<file path="src/rtl/product_accum_pkg.sv">
// Shared types and helpers for the product accumulator: FSM state encoding
// and the width of the per-batch product counter.
package product_accum_pkg;

  typedef enum logic {
    ACCUM = 1'b0,
    HOLD  = 1'b1
  } accum_state_t;

  // Counter must represent 0..n_terms inclusive.
  function automatic int count_width(input int n_terms);
    return $clog2(n_terms + 1);
  endfunction

endpackage

</file>
<file path="src/rtl/product_accumulator_sat_add.sv">
// Combinational accumulate step: widens the add by one bit, then clamps or
// wraps the result and reports whether the add overflowed SUM_W bits.
module sat_add #(
  parameter int IN_W     = 4,
  parameter int SUM_W    = 8,
  parameter int SATURATE = 1
) (
  input  logic [SUM_W-1:0] acc,
  input  logic [IN_W-1:0]  addend,
  output logic [SUM_W-1:0] result,
  output logic             carry
);

  logic [SUM_W:0] wide;

  assign wide  = {1'b0, acc} + {{(SUM_W + 1 - IN_W){1'b0}}, addend};
  assign carry = wide[SUM_W];

  always_comb begin
    result = wide[SUM_W-1:0];
    if (carry && (SATURATE != 0)) result = '1;
  end

endmodule

</file>
<file path="src/rtl/product_accumulator.sv">
// Sums fixed batches of N_TERMS unsigned products and hands each batch total
// to a valid/ready consumer, stalling the product stream while it waits.
module product_accumulator
  import product_accum_pkg::*;
#(
  parameter int IN_W     = 4,
  parameter int SUM_W    = 8,
  parameter int N_TERMS  = 4,
  parameter int SATURATE = 1,
  localparam int CNT_W   = count_width(N_TERMS)
) (
  input  logic             clk,
  input  logic             rst,
  input  logic [IN_W-1:0]  prod,
  input  logic             prod_valid,
  output logic             prod_ready,
  input  logic             clear,
  output logic [SUM_W-1:0] sum,
  output logic             sum_valid,
  input  logic             sum_ready,
  output logic             ovf,
  output logic [CNT_W-1:0] count
);

  accum_state_t     state_q, state_d;
  logic [SUM_W-1:0] sum_q, sum_d;
  logic [CNT_W-1:0] count_q, count_d;
  logic             ovf_q, ovf_d;

  logic [SUM_W-1:0] add_result;
  logic             add_carry;

  sat_add #(
    .IN_W     (IN_W),
    .SUM_W    (SUM_W),
    .SATURATE (SATURATE)
  ) u_sat_add (
    .acc    (sum_q),
    .addend (prod),
    .result (add_result),
    .carry  (add_carry)
  );

  // NOTE: every signal is given its hold value first so no path through the
  // case below can leave one unassigned and infer a latch.
  always_comb begin
    state_d = state_q;
    sum_d   = sum_q;
    count_d = count_q;
    ovf_d   = ovf_q;

    if (clear) begin
      state_d = ACCUM;
      sum_d   = '0;
      count_d = '0;
      ovf_d   = 1'b0;
    end else begin
      unique case (state_q)
        ACCUM: begin
          if (prod_valid) begin
            sum_d   = add_result;
            ovf_d   = ovf_q | add_carry;
            count_d = count_q + CNT_W'(1);
            if (count_q == CNT_W'(N_TERMS - 1)) state_d = HOLD;
          end
        end
        HOLD: begin
          if (sum_ready) begin
            state_d = ACCUM;
            sum_d   = '0;
            count_d = '0;
            ovf_d   = 1'b0;
          end
        end
        default: state_d = ACCUM;
      endcase
    end
  end

  // NOTE: state registers use non-blocking assignments so every flop samples
  // the pre-edge values regardless of statement order.
  always_ff @(posedge clk) begin
    if (rst) begin
      state_q <= ACCUM;
      sum_q   <= '0;
      count_q <= '0;
      ovf_q   <= 1'b0;
    end else begin
      state_q <= state_d;
      sum_q   <= sum_d;
      count_q <= count_d;
      ovf_q   <= ovf_d;
    end
  end

  // Handshake outputs come straight from the state flop; no input reaches them.
  assign prod_ready = (state_q == ACCUM);
  assign sum_valid  = (state_q == HOLD);
  assign sum        = sum_q;
  assign count      = count_q;
  assign ovf        = ovf_q;

endmodule
</file>
<file path="config.mk">
export PLATFORM = ihp-sg13g2
export DESIGN_NAME = product_accumulator
export DESIGN_NICKNAME = d
export VERILOG_FILES = /design/src/rtl/product_accum_pkg.sv /design/src/rtl/product_accumulator_sat_add.sv /design/src/rtl/product_accumulator.sv
export SDC_FILE = /design/constraint.sdc
export NUM_CORES = 1
export LEC_CHECK = 0
export ABC_CLOCK_PERIOD_IN_PS = 1200
export BUFFER_PORTS_ARGS = -buffer_cell sg13g2_buf_2
export CORE_AREA = 25 25 88 91
export CTS_CLUSTER_SIZE = 8
export DETAILED_ROUTE_END_ITERATION = 8
export DIE_AREA = 0 0 113 116
export HOLD_SLACK_MARGIN = 0.05
export PLACE_DENSITY = 0.65
export SETUP_SLACK_MARGIN = 0.2
export SYNTH_ARGS = -nofsm -noshare
export SYNTH_HDL_FRONTEND = slang
export SYNTH_SLANG_ARGS = --single-unit
</file>
<file path="constraint.sdc">
create_clock -name clk -period 1.2 [get_ports clk]
set_clock_uncertainty 0.1 [all_clocks]
set_input_delay 0.12 -clock clk [delete_from_list [all_inputs] [get_ports clk]]
set_output_delay 0.12 -clock clk [all_outputs]
set_load 0.05 [all_outputs]
</file>
Yosys cells after proc, flatten, opt, wreduce, memory -nomap -nowiden. Cells that the tools add are included.

Add/sub/neg operators: 2. Bitwise operators: 2. Reduce and logical (&&, ||, !) cells: 2. Equality and inequality tests: 3. Muxes and demuxes: 14.

Operators with widths (number): $mux 8 (3); $pmux 8 s2 (1); $add 8x4->9 (1); $mux 3 (2); $pmux 3 s2 (1); $mux 1 (5); $ne 2x2->1 const B (2); $pmux 1 s2 (2); $add 3x1->3 const B (1); $eq 3x2->1 const B (1); $reduce_and 2->1 (1); $reduce_or 2->1 (1); $not 1->1 (1); $or 1x1->1 (1).

Output and inout bits: 14. Word-level logic and storage cells: 27. Register bits: 13. Bits of input ports: 9.

Longest topological paths before layout. Gate-level depths: netlist of the first run.

Word-level depth: 4. Depth in mapped cells: 5. Gate-level depth less buffers: 5.

Cells and area by module. From an unflattened synthesis of the first run, not the netlist that was laid out.

Cells, all modules: 116. Area, all modules: 1660.1 µm².

By module, submodules not included: product_accumulator (cells each 63, seq. area each 636.9 µm², area an instance 1114.0 µm², times used 1); sat_add (cells each 53, seq. area each 0.0 µm², area an instance 546.1 µm², times used 1).

Least setup slack after synthesis of the first run. Ideal clock, no wire load.

Kind: flip-flop to flip-flop. Start point: reg sum_q[1], in the netlist sum[1]. End point: reg sum_q[6], in the netlist sum[6]. Clock period less this slack: 1.347 ns. Buffers on the path: 0. Stages on the path, launching flop included: 6. Required time: 0.960 ns. Library setup time: 0.140 ns. Setup slack: -0.147 ns. Arrival: 1.107 ns. Path through: dfrbpq_1 > a22oi_1 > or4_1 > a21oi_2 > nand3_1 > a221oi_1.

Longest elaborated chain between the ends: 4.

Ends and longest elaborated chain: from (decl) (RTL line product_accumulator.sv:26) `logic [SUM_W-1:0] sum_q, sum_d;`; from (signal assigned) (RTL line product_accumulator.sv:90) `sum_q <= sum_d;`; $add 8x4->9 (RTL line product_accumulator_sat_add.sv:16) `assign wide = {1'b0, acc} + {{(SUM_W + 1 - IN_W){1'b0}}, addend};`; $mux 8 (RTL line product_accumulator_sat_add.sv:21) `if (carry && (SATURATE != 0)) result = '1;`; $mux 8 (RTL line product_accumulator.sv:60) `if (prod_valid) begin`; $pmux 8 s2 (RTL line product_accumulator.sv:58) `unique case (state_q)`.

Every way passes these cells. The select of a mux whose other input is x is not followed. A chain may end at the register's enable or synchronous reset.

Worst setup path after layout of the first run.
Start point: reg sum_q[2], in the netlist sum[2]. End point: reg sum_q[6], in the netlist sum[6].

Same word-level chain as after synthesis.

==> results.md, run 1 <==
- Outcome: finished, final reports clean
- Critical path depth: 5
- Final core utilization: 0.516
- Reg2Reg Launch Point: sum[2]
- Post-synth top area cell: dfrbpq_1
- Critical Path Fanout Max: 6
- CTS clk-pin slew, worst paths: around 90 ps
- Crit-path cells: and3_1 > o21ai_1 > a21oi_2 > a21o_1 > a221oi_1
- Syn-to-layout area delta: 44.9%
- Critical path origin: sum[2]
- WP data required: 1130 ps
- Antenna cells: 0
- Most frequent cell after synthesis: nor2_1
- CP Data Arrival Time: around 1100 ps
- LEAKAGE: 128 nW
- CTS tree: built
- Num rows: 17
- # clock sinks: 13
- # DRC: 0
- Skew-Pair Late Insertion Delay: 180 ps
- FF+latch area: 646 µm²
- Iter 0 DRT Violations: 65
- Pwr dens: 409 nW/µm²
- Synth cell types: 25
- Number of CTS-inserted buffers: 3
- CP startpoint kind: flop
- Via/cell ratio: 5.31
- Post-synth top area share: 0.446
- Delay-heaviest family, CP: compound AO/OA/AOI/OAI gates
- Cells after Synth: 98
- Initial antenna violation count: 0
- Syn. warnings: 1
- Max Root-Sink Buffers: 2
- Placement Setup Slack: about 44 ps
- CP Capture Type: flop
- Least-Margin Pin Slew: 324 ps
- Max-fanout violation count: 0
- Grt total ovfl: 0
- H-tree depth: 1
- Commonest cells post-synth: nor2_1 (14), dfrbpq_1 (13), a21oi_1 (11)
- Worst hold path type: input pin to flop
- Fmax: 874 MHz
- Global-route wire length before repair: 5.41 mm
- Initial DRT Pass Iterations: 4
- Final worst slack: 56.1 ps
- Crit path to: sum[6]
- Max-Cap Viols: 0
- Largest net degree at the start of global routing: 8
- Min cycle time layout: 1140 ps
- Tcrit/Tclk final: 0.953
- Detailed placer's ending HPWL: 2.49 mm
- Fillcell total: 253
- Total wire length: 3.41 mm
- Die X: 113 µm
- Effective utilization at floorplan: 0.356
- Avg Inst Size Synth: 14.6 µm²
- Vias: 866
- WL/cell: 20.9 µm
- Tap cells: 0
- Total Nets Final: 173
- Setup CP Type: flop to flop
- Layout cell share with drive strength beyond 1: 0.282
- Worst r2r path cells: 5
- CP Buf/Inv Count: 0
- Synth top area cells: dfrbpq_1 (45%), nor2_1 (7.1%), a21oi_1 (7.0%)
- Top_reg_cell synth: dfrbpq_1
- Max_slew headroom: 0.871
- Std-Cell Core Area: 4010 µm²
- RSZ-0062 raised after global routing: yes
- Root Driver: buf_2
- Max incr delay on CP: approximately 230 ps
- Reg2Reg Setup Slack: 60 ps
- Num ports: 23
- Placed Instance Area: 1740 µm²
- Seq cells post-synth: 13
- Reg-to-Reg End: sum[6]
- Antenna Nets Post-Route: 0
- Die Footprint: 13100 µm²
- Die height: 116 µm
- Total track usage: 0.0366
- Placer congestion estimate: 0.501
- Worst VDD drop: 0.00230 V
- Fin. max-slew vios: 0
- Design area: 2070 µm²
- Mapped Area: ~1400 µm²
- Input/output buffers: 22
- Slowest CP cell: dfrbpq_2
- Multi-input logic area: 804 µm²
- Vias in the first global route: 847
- Seq/Total Area, Yosys: 0.446
- Final setup violation count: 0
- Final Hold Viols: 0
-- area by class of cell --
type	instances	area share
Clock buffer	3	0.0132
Tie cell	13	0.0456
Inverter	5	0.0132
Sequential cell	13	0.312
Timing Repair Buffer	50	0.225
Multi-Input combinational cell	78	0.389
Clock inverter	1	0.00263
-- worst reg2reg max path, stage delays in order, from the launching register on --
cell	delay (ps)
dfrbpq_2	230
and3_1	80
o21ai_1	180
a21oi_2	160
a21o_1	130
a221oi_1	120
-- worst min path at each step --
stage	from	endpoint	slack (ps)	cells past startpoint
finish	clear	sum[1]	110	3
global placement	ovf	ovf	200	2
detailed placement	ovf	ovf	200	2
CTS	prod[0]	sum[0]	120	4
global route	clear	sum[1]	130	3
floorplan	prod_valid	sum_valid	140	2
-- through the flow --
stage | std cells | hold slack (ps) | total power, mW | TNS [ps]
2_1_floorplan | 110 | 142 | 0.658 | 0
3_3_place_gp | 134 | 199 | 0.685 | 0
3_5_place_dp | 134 | 197 | 0.687 | 0
4_1_cts | 157 | 119 | 0.841 | 0
5_1_grt | 163 | 126 | 0.876 | -61.7
6_report | 163 | 113 | 0.846 | 0
-- power breakdown --
group	total (mW)	switching [mW]	internal [mW]
Clock	0.148	0.0951	0.0531
Combinational	0.105	0.0601	0.0452
Sequential	0.592	0.00408	0.588
-- cells by family (layout without fill, tap and decap cells) --
family,Yosys count,after routing,synth area share
other,1,13,0.00508
buffers and inverters,6,59,0.0241
xor gates and xnor gates,5,5,0.0508
AOI/OAI and AO/OA,25,25,0.177
DFF,13,13,0.446
and+or+nand+nor,48,48,0.297
-- routing by layer --
metal   wire, µm  global-route usage
Metal2      2040               0.105
Metal3      1290              0.0476
Metal4        81                   0
Metal5         0                   0
-- registers in the layout (all words and copies together), names as in the netlist --
register	cells
sum	8
sum_valid	1
ovf	1
count	3
-- cell usage in the layout (no fill, tap or decap) --
master / instances
buf_2: 26
buf_1: 22
tiehi: 13
nor2_1: 11
o21ai_1: 8
a21oi_1: 8
dfrbpq_1: 8
nand2_1: 7
inv_1: 6
dfrbpq_2: 5
and3_1: 4
a21oi_2: 4
xor2_1: 4
nor2_2: 3
nand3_1: 3
nor2b_1: 3
nand2_2: 3
dlygate4sd3_1: 3
a21o_1: 2
or2_1: 2
nand2b_1: 2
a221oi_1: 2
nand4_1: 2
buf_8: 2
a22oi_1: 1
or3_1: 1
or4_1: 1
nand2b_2: 1
and2_1: 1
and4_1: 1
nor3_1: 1
nor3_2: 1
nor2b_2: 1
xnor2_1: 1
-- timing repair --
action / in CTS / in global routing
endpoints found under the hold margin: 2 / 0
setup buffers: 16 / 6
hold buffers: 3 / 0
setup endpoints to repair: 10 / 11
gates resized for setup: 2 / 15
pin swaps: 10 / 9
No activity file was read; power rests on OpenSTA's default activity.
==> run 2: changes to the inputs <==
Settings changed: BUFFER_PORTS_ARGS -buffer_cell sg13g2_buf_2 to -buffer_cell sg13g2_buf_1.
==> results.md, run 2 (synthesis results as in run 1) <==
- Outcome: finished, final reports clean
- CTS clk-pin slew, worst paths: ~80 ps
- Max-fanout violation count: 0
- Slowest CP cell: dfrbpq_2
- Antenna Nets Post-Route: 0
- Layout cell share with drive strength beyond 1: 0.111
- Max-Cap Viols: 0
- Num ports: 23
- Placed Instance Area: 1710 µm²
- Fin. max-slew vios: 0
- WL/cell: 20.5 µm
- Logic gate share of total power: 0.101
- Die X: 113 µm
- Worst VDD drop: 0.00387 V
- Final setup violation count: 0
- CP Capture Type: flop
- Most frequent cells in the layout: buf_1 (36), nor2_1 (14), tiehi (13), a21oi_1 (10)
- Final worst slack: 45.5 ps
- Vias in the first global route: approximately 830
- Register share of total power: 0.720
- Most common cell after layout, fill and taps aside: buf_1
- Antenna cells: 0
- Detailed placer's ending HPWL: ~2.5 mm
- Setup CP Type: flop to flop
- Syn-to-layout area delta: 31.4%
- LEAKAGE: 136 nW
- Sw Pwr: 0.153 mW
- Fmax: about 870 MHz
- Placer congestion estimate: 0.501
- Placement Setup Slack: 16.3 ps
- Die height: 116 µm
- Clk pwr share: 0.179
- Input/output buffers: 22
- Switch share: 0.186
- Max_slew headroom: 0.886
- Max incr delay on CP: 230 ps
- # DRC: 0
- Design area: ~1900 µm²
- Least-Margin Pin Slew: ~280 ps
- Grt total ovfl: 0
- Min cycle time layout: 1150 ps
- Initial DRT Pass Iterations: 4
- Critical Path Fanout Max: 5
- RSZ-0062 raised after global routing: yes
- Iter 0 DRT Violations: 34
- Std-Cell Core Area: 4010 µm²
- Int Power: 0.672 mW
- Die Footprint: 13100 µm²
- Total Nets Final: 163
- # clock sinks: 13
- Worst Hold Path Cells: 3
- Tcrit/Tclk final: 0.962
- Worst hold path type: input pin to flop
- WP data required: 1150 ps
- Worst r2r path cells: 6
- Crit-path cells: a22oi_1 > or4_1 > buf_1 > a21oi_2 > nor2b_1 > a221oi_1
- Global-route wire length before repair: about 5 mm
- Tap cells: 0
- Finished Layout Cells: ~150
- CP startpoint kind: flop
- Fillcell total: about 270
- Vias: 800
- CTS tree: built
- Number of CTS-inserted buffers: 3
- Num rows: 17
- Hold_ws: 72.8 ps
- Largest net degree at the start of global routing: 8
- H-tree depth: 1
- Reg2Reg Setup Slack: 50 ps
- Final Hold Viols: 0
- Pwr dens: 440 nW/µm²
- DP Cell Count: approximately 140
- Via/cell ratio: 5.23
- Total track usage: 0.0344
- CP Data Arrival Time: 1110 ps
- Skew-Pair Late Insertion Delay: 180 ps
- Effective utilization at floorplan: 0.356
- Root Driver: buf_2
- Initial antenna violation count: 0
- Largest register FFs: 8
- Max Root-Sink Buffers: 2
- Total wire length: between 3 and 4 mm
## run 2: cell type report
class,instances,area [µm²],share of cell area
clock buffers,3,27.2,0.0145
clock inverters,1,5.44,0.00290
inverters,5,27.2,0.0145
multi-input cells,78,771,0.411
flip-flops and latches,13,646,0.344
tie cells,13,94.3,0.0503
repair buffers,40,305,0.162
## run 2: path summary, 6_finish.rpt
path                to        from
max             sum[3]      sum[1]
min          sum_valid  prod_valid
max reg2reg     sum[3]      sum[1]
min reg2reg        ovf         ovf
## run 2: power by group through the flow
stage,sequential [mW],clock [mW],combinational [mW]
finish,0.594,0.148,0.0833
CTS,0.593,0.155,0.0800
floorplan,0.618,0,0.0400
global placement,0.608,0,0.0747
detailed placement,0.608,0,0.0748
global route,0.592,0.170,0.0934
## run 2: what timing repair did
| action | CTS | global route |
|---|---|---|
| setup buffers | 8 | 5 |
| hold buffers | 1 | 0 |
| pin swaps | 4 | 3 |
| endpoints found under the hold margin | 1 | 0 |
| resized for setup | 1 | 5 |
| endpoints found under the setup margin | 10 | 11 |
## run 2: per-stage QoR
step           setup TNS (ps)   util  total power [mW]
2_1_floorplan               0      -             0.658
3_3_place_gp                0  0.426             0.682
3_5_place_dp                0  0.426             0.683
4_1_cts                     0  0.454             0.827
5_1_grt                  -154  0.468             0.856
6_report                    0  0.468             0.825
## run 2: worst max-delay path: cells and delay by family, from the launching register on
family	cells	cell delay [ps]
and+or+nand+nor	2	260
AOI/OAI and AO/OA	3	340
buffers and inverters	1	100
DFF	1	230
## run 2: metal layers
metal | vias up | track usage | wire length, µm
Metal4 | 0 | 0 | 75
Metal1 | 446 | - | -
Metal3 | 18 | 0.0484 | 1200
Metal5 | - | 0 | 0
Metal2 | 336 | 0.0935 | 1860
==> run 3: changes to the inputs <==
Settings changed: ABC_CLOCK_PERIOD_IN_PS 1200 to 1500, CTS_CLUSTER_DIAMETER set to 80.
Clock period 1.2 ns to 1.5 ns, I/O delays scaled along.
==> results.md, run 3 (synthesis results as in run 1) <==
- CP Capture Type: flop
- Total track usage: 0.0348
- Grt total ovfl: 0
- Pwr dens: 377 nW/µm²
- Final worst slack: 284 ps
- Vias in the first global route: 759
- Final Hold Viols: 0
- WL/cell: 21.5 µm
- # DRC: 0
- Placement Setup Slack: 231 ps
- Outcome: finished, final reports clean
- Crit-path cells: a22oi_1 > or4_1 > a21oi_2 > nand3_1 > a221oi_1
- Total power: roughly 0.65 mW
- Die height: 116 µm
- DP Cell Count: 131
- Global Route Metal2 Usage: 0.0963
- Antenna cells: 0
- CP startpoint kind: flop
- Iter 0 DRT Violations: 88
- Worst hold path type: input pin to flop
- CTS tree: built
- Fmax: 823 MHz
- Skew-Pair Late Insertion Delay: 180 ps
- Max incr delay on CP: 240 ps
- Global-route wire length before repair: 5.02 mm
- Number of CTS-inserted buffers: 3
- Num ports: 23
- CP Data Arrival Time: around 1200 ps
- Hold_ws: between 70 and 80 ps
- Slowest CP cell: dfrbpq_2
- Largest net degree at the start of global routing: 8
- Num rows: 17
- Root Driver: buf_2
- Die X: 113 µm
- Metal4 usage: 0
- # clock sinks: 13
- Min cycle time layout: about 1200 ps
- CP Buf/Inv Count: 0
- Grt Metal3 use: 0.0476
- Max Root-Sink Buffers: 2
- Setup Total Neg Slack: 0 ps
- Most common cell after layout, fill and taps aside: buf_1
- Worst Hold Path Cells: 3
- Final setup violation count: 0
- GR peak layer: Metal2
- RSZ-0062 raised after global routing: yes
- Worst VDD drop: 0.00252 V
- Placer congestion estimate: 0.495
- Effective utilization at floorplan: 0.356
- Std-Cell Core Area: 4010 µm²
- Max-Cap Viols: 0
- Initial antenna violation count: 0
- Vias: 751
- Critical Path Fanout Max: 6
- Tcrit/Tclk final: 0.810
- WP data required: 1440 ps
- Detailed placer's ending HPWL: 2.35 mm
- Total Nets Final: 147
- Largest register FFs: 8
- H-tree depth: 1
- Design area: 1730 µm²
- Finished Layout Cells: 137
- Worst r2r path cells: 5
- Syn-to-layout area delta: 21.0%
- Most frequent cells in the layout: buf_1 (24), nor2_1 (14), tiehi (13), dfrbpq_1 (11), a21oi_1 (10)
- Fin. max-slew vios: 0
- Max-fanout violation count: 0
- Antenna Nets Post-Route: 0
- Final core utilization: 0.431
- Least-Margin Pin Slew: 289 ps
- Total wire length: about 2.9 mm
- Input/output buffers: 22
- Max_slew headroom: 0.885
- LEAKAGE: 142 nW
- Via/cell ratio: 5.48
- Reg2Reg Setup Slack: 280 ps
- Setup CP Type: flop to flop
- Tap cells: 0
- CTS clk-pin slew, worst paths: 90 ps
- Delay-heaviest family, CP: compound AO/OA/AOI/OAI gates
- Die Footprint: between 10000 and 15000 µm²
- Critical path depth: 5
- Layout cell share with drive strength beyond 1: 0.0584
- Placed Instance Area: 1670 µm²
- Initial DRT Pass Iterations: 4
-- run 3: changes by cell type in the layout (fill, tap and decap cells not counted), sizes merged --
cell and change:
buf -15, dlygate4sd3 -1
-- run 3: repair_timing --
item	CTS	global route
gates resized for setup	0	2
endpoints found under the setup margin	0	8
setup buffers	0	2
hold buffers	0	0
-- run 3: power breakdown --
part           switching [mW]  internal (mW)
Sequential            0.00428          0.470
Clock                  0.0765         0.0425
Combinational          0.0400         0.0188
-- run 3: per-layer routing --
| metal | part of all wire | routed length [µm] |
|---|---|---|
| Metal5 | 0 | 0 |
| Metal4 | 0.011 | 33 |
| Metal3 | 0.40 | 1160 |
| Metal2 | 0.59 | 1750 |
-- run 3: final cells by class --
cell class	count	area, µm²
clock buffers	3	27.2
multi-input cells	78	758
tie cells	13	94.3
flip-flops and latches	13	640
fillers	273	2280
inverters	5	27.2
clock inverters	1	5.44
repair buffers	24	174
-- run 3: worst paths after layout --
kind / start / endpoint
worst max-delay path: sum[1] / sum[6]
worst max register to register: sum[1] / sum[6]
worst min register to register: ovf / ovf
worst min-delay path: sum_ready / sum_valid
-- run 3: worst min-delay path, delay by kind of cell --
| family | cells | cell delay (ps) |
|---|---|---|
| AOI/OAI and AO/OA | 1 | 50 |
| buffers and inverters | 1 | 60 |
| and+or+nand+nor | 1 | 70 |
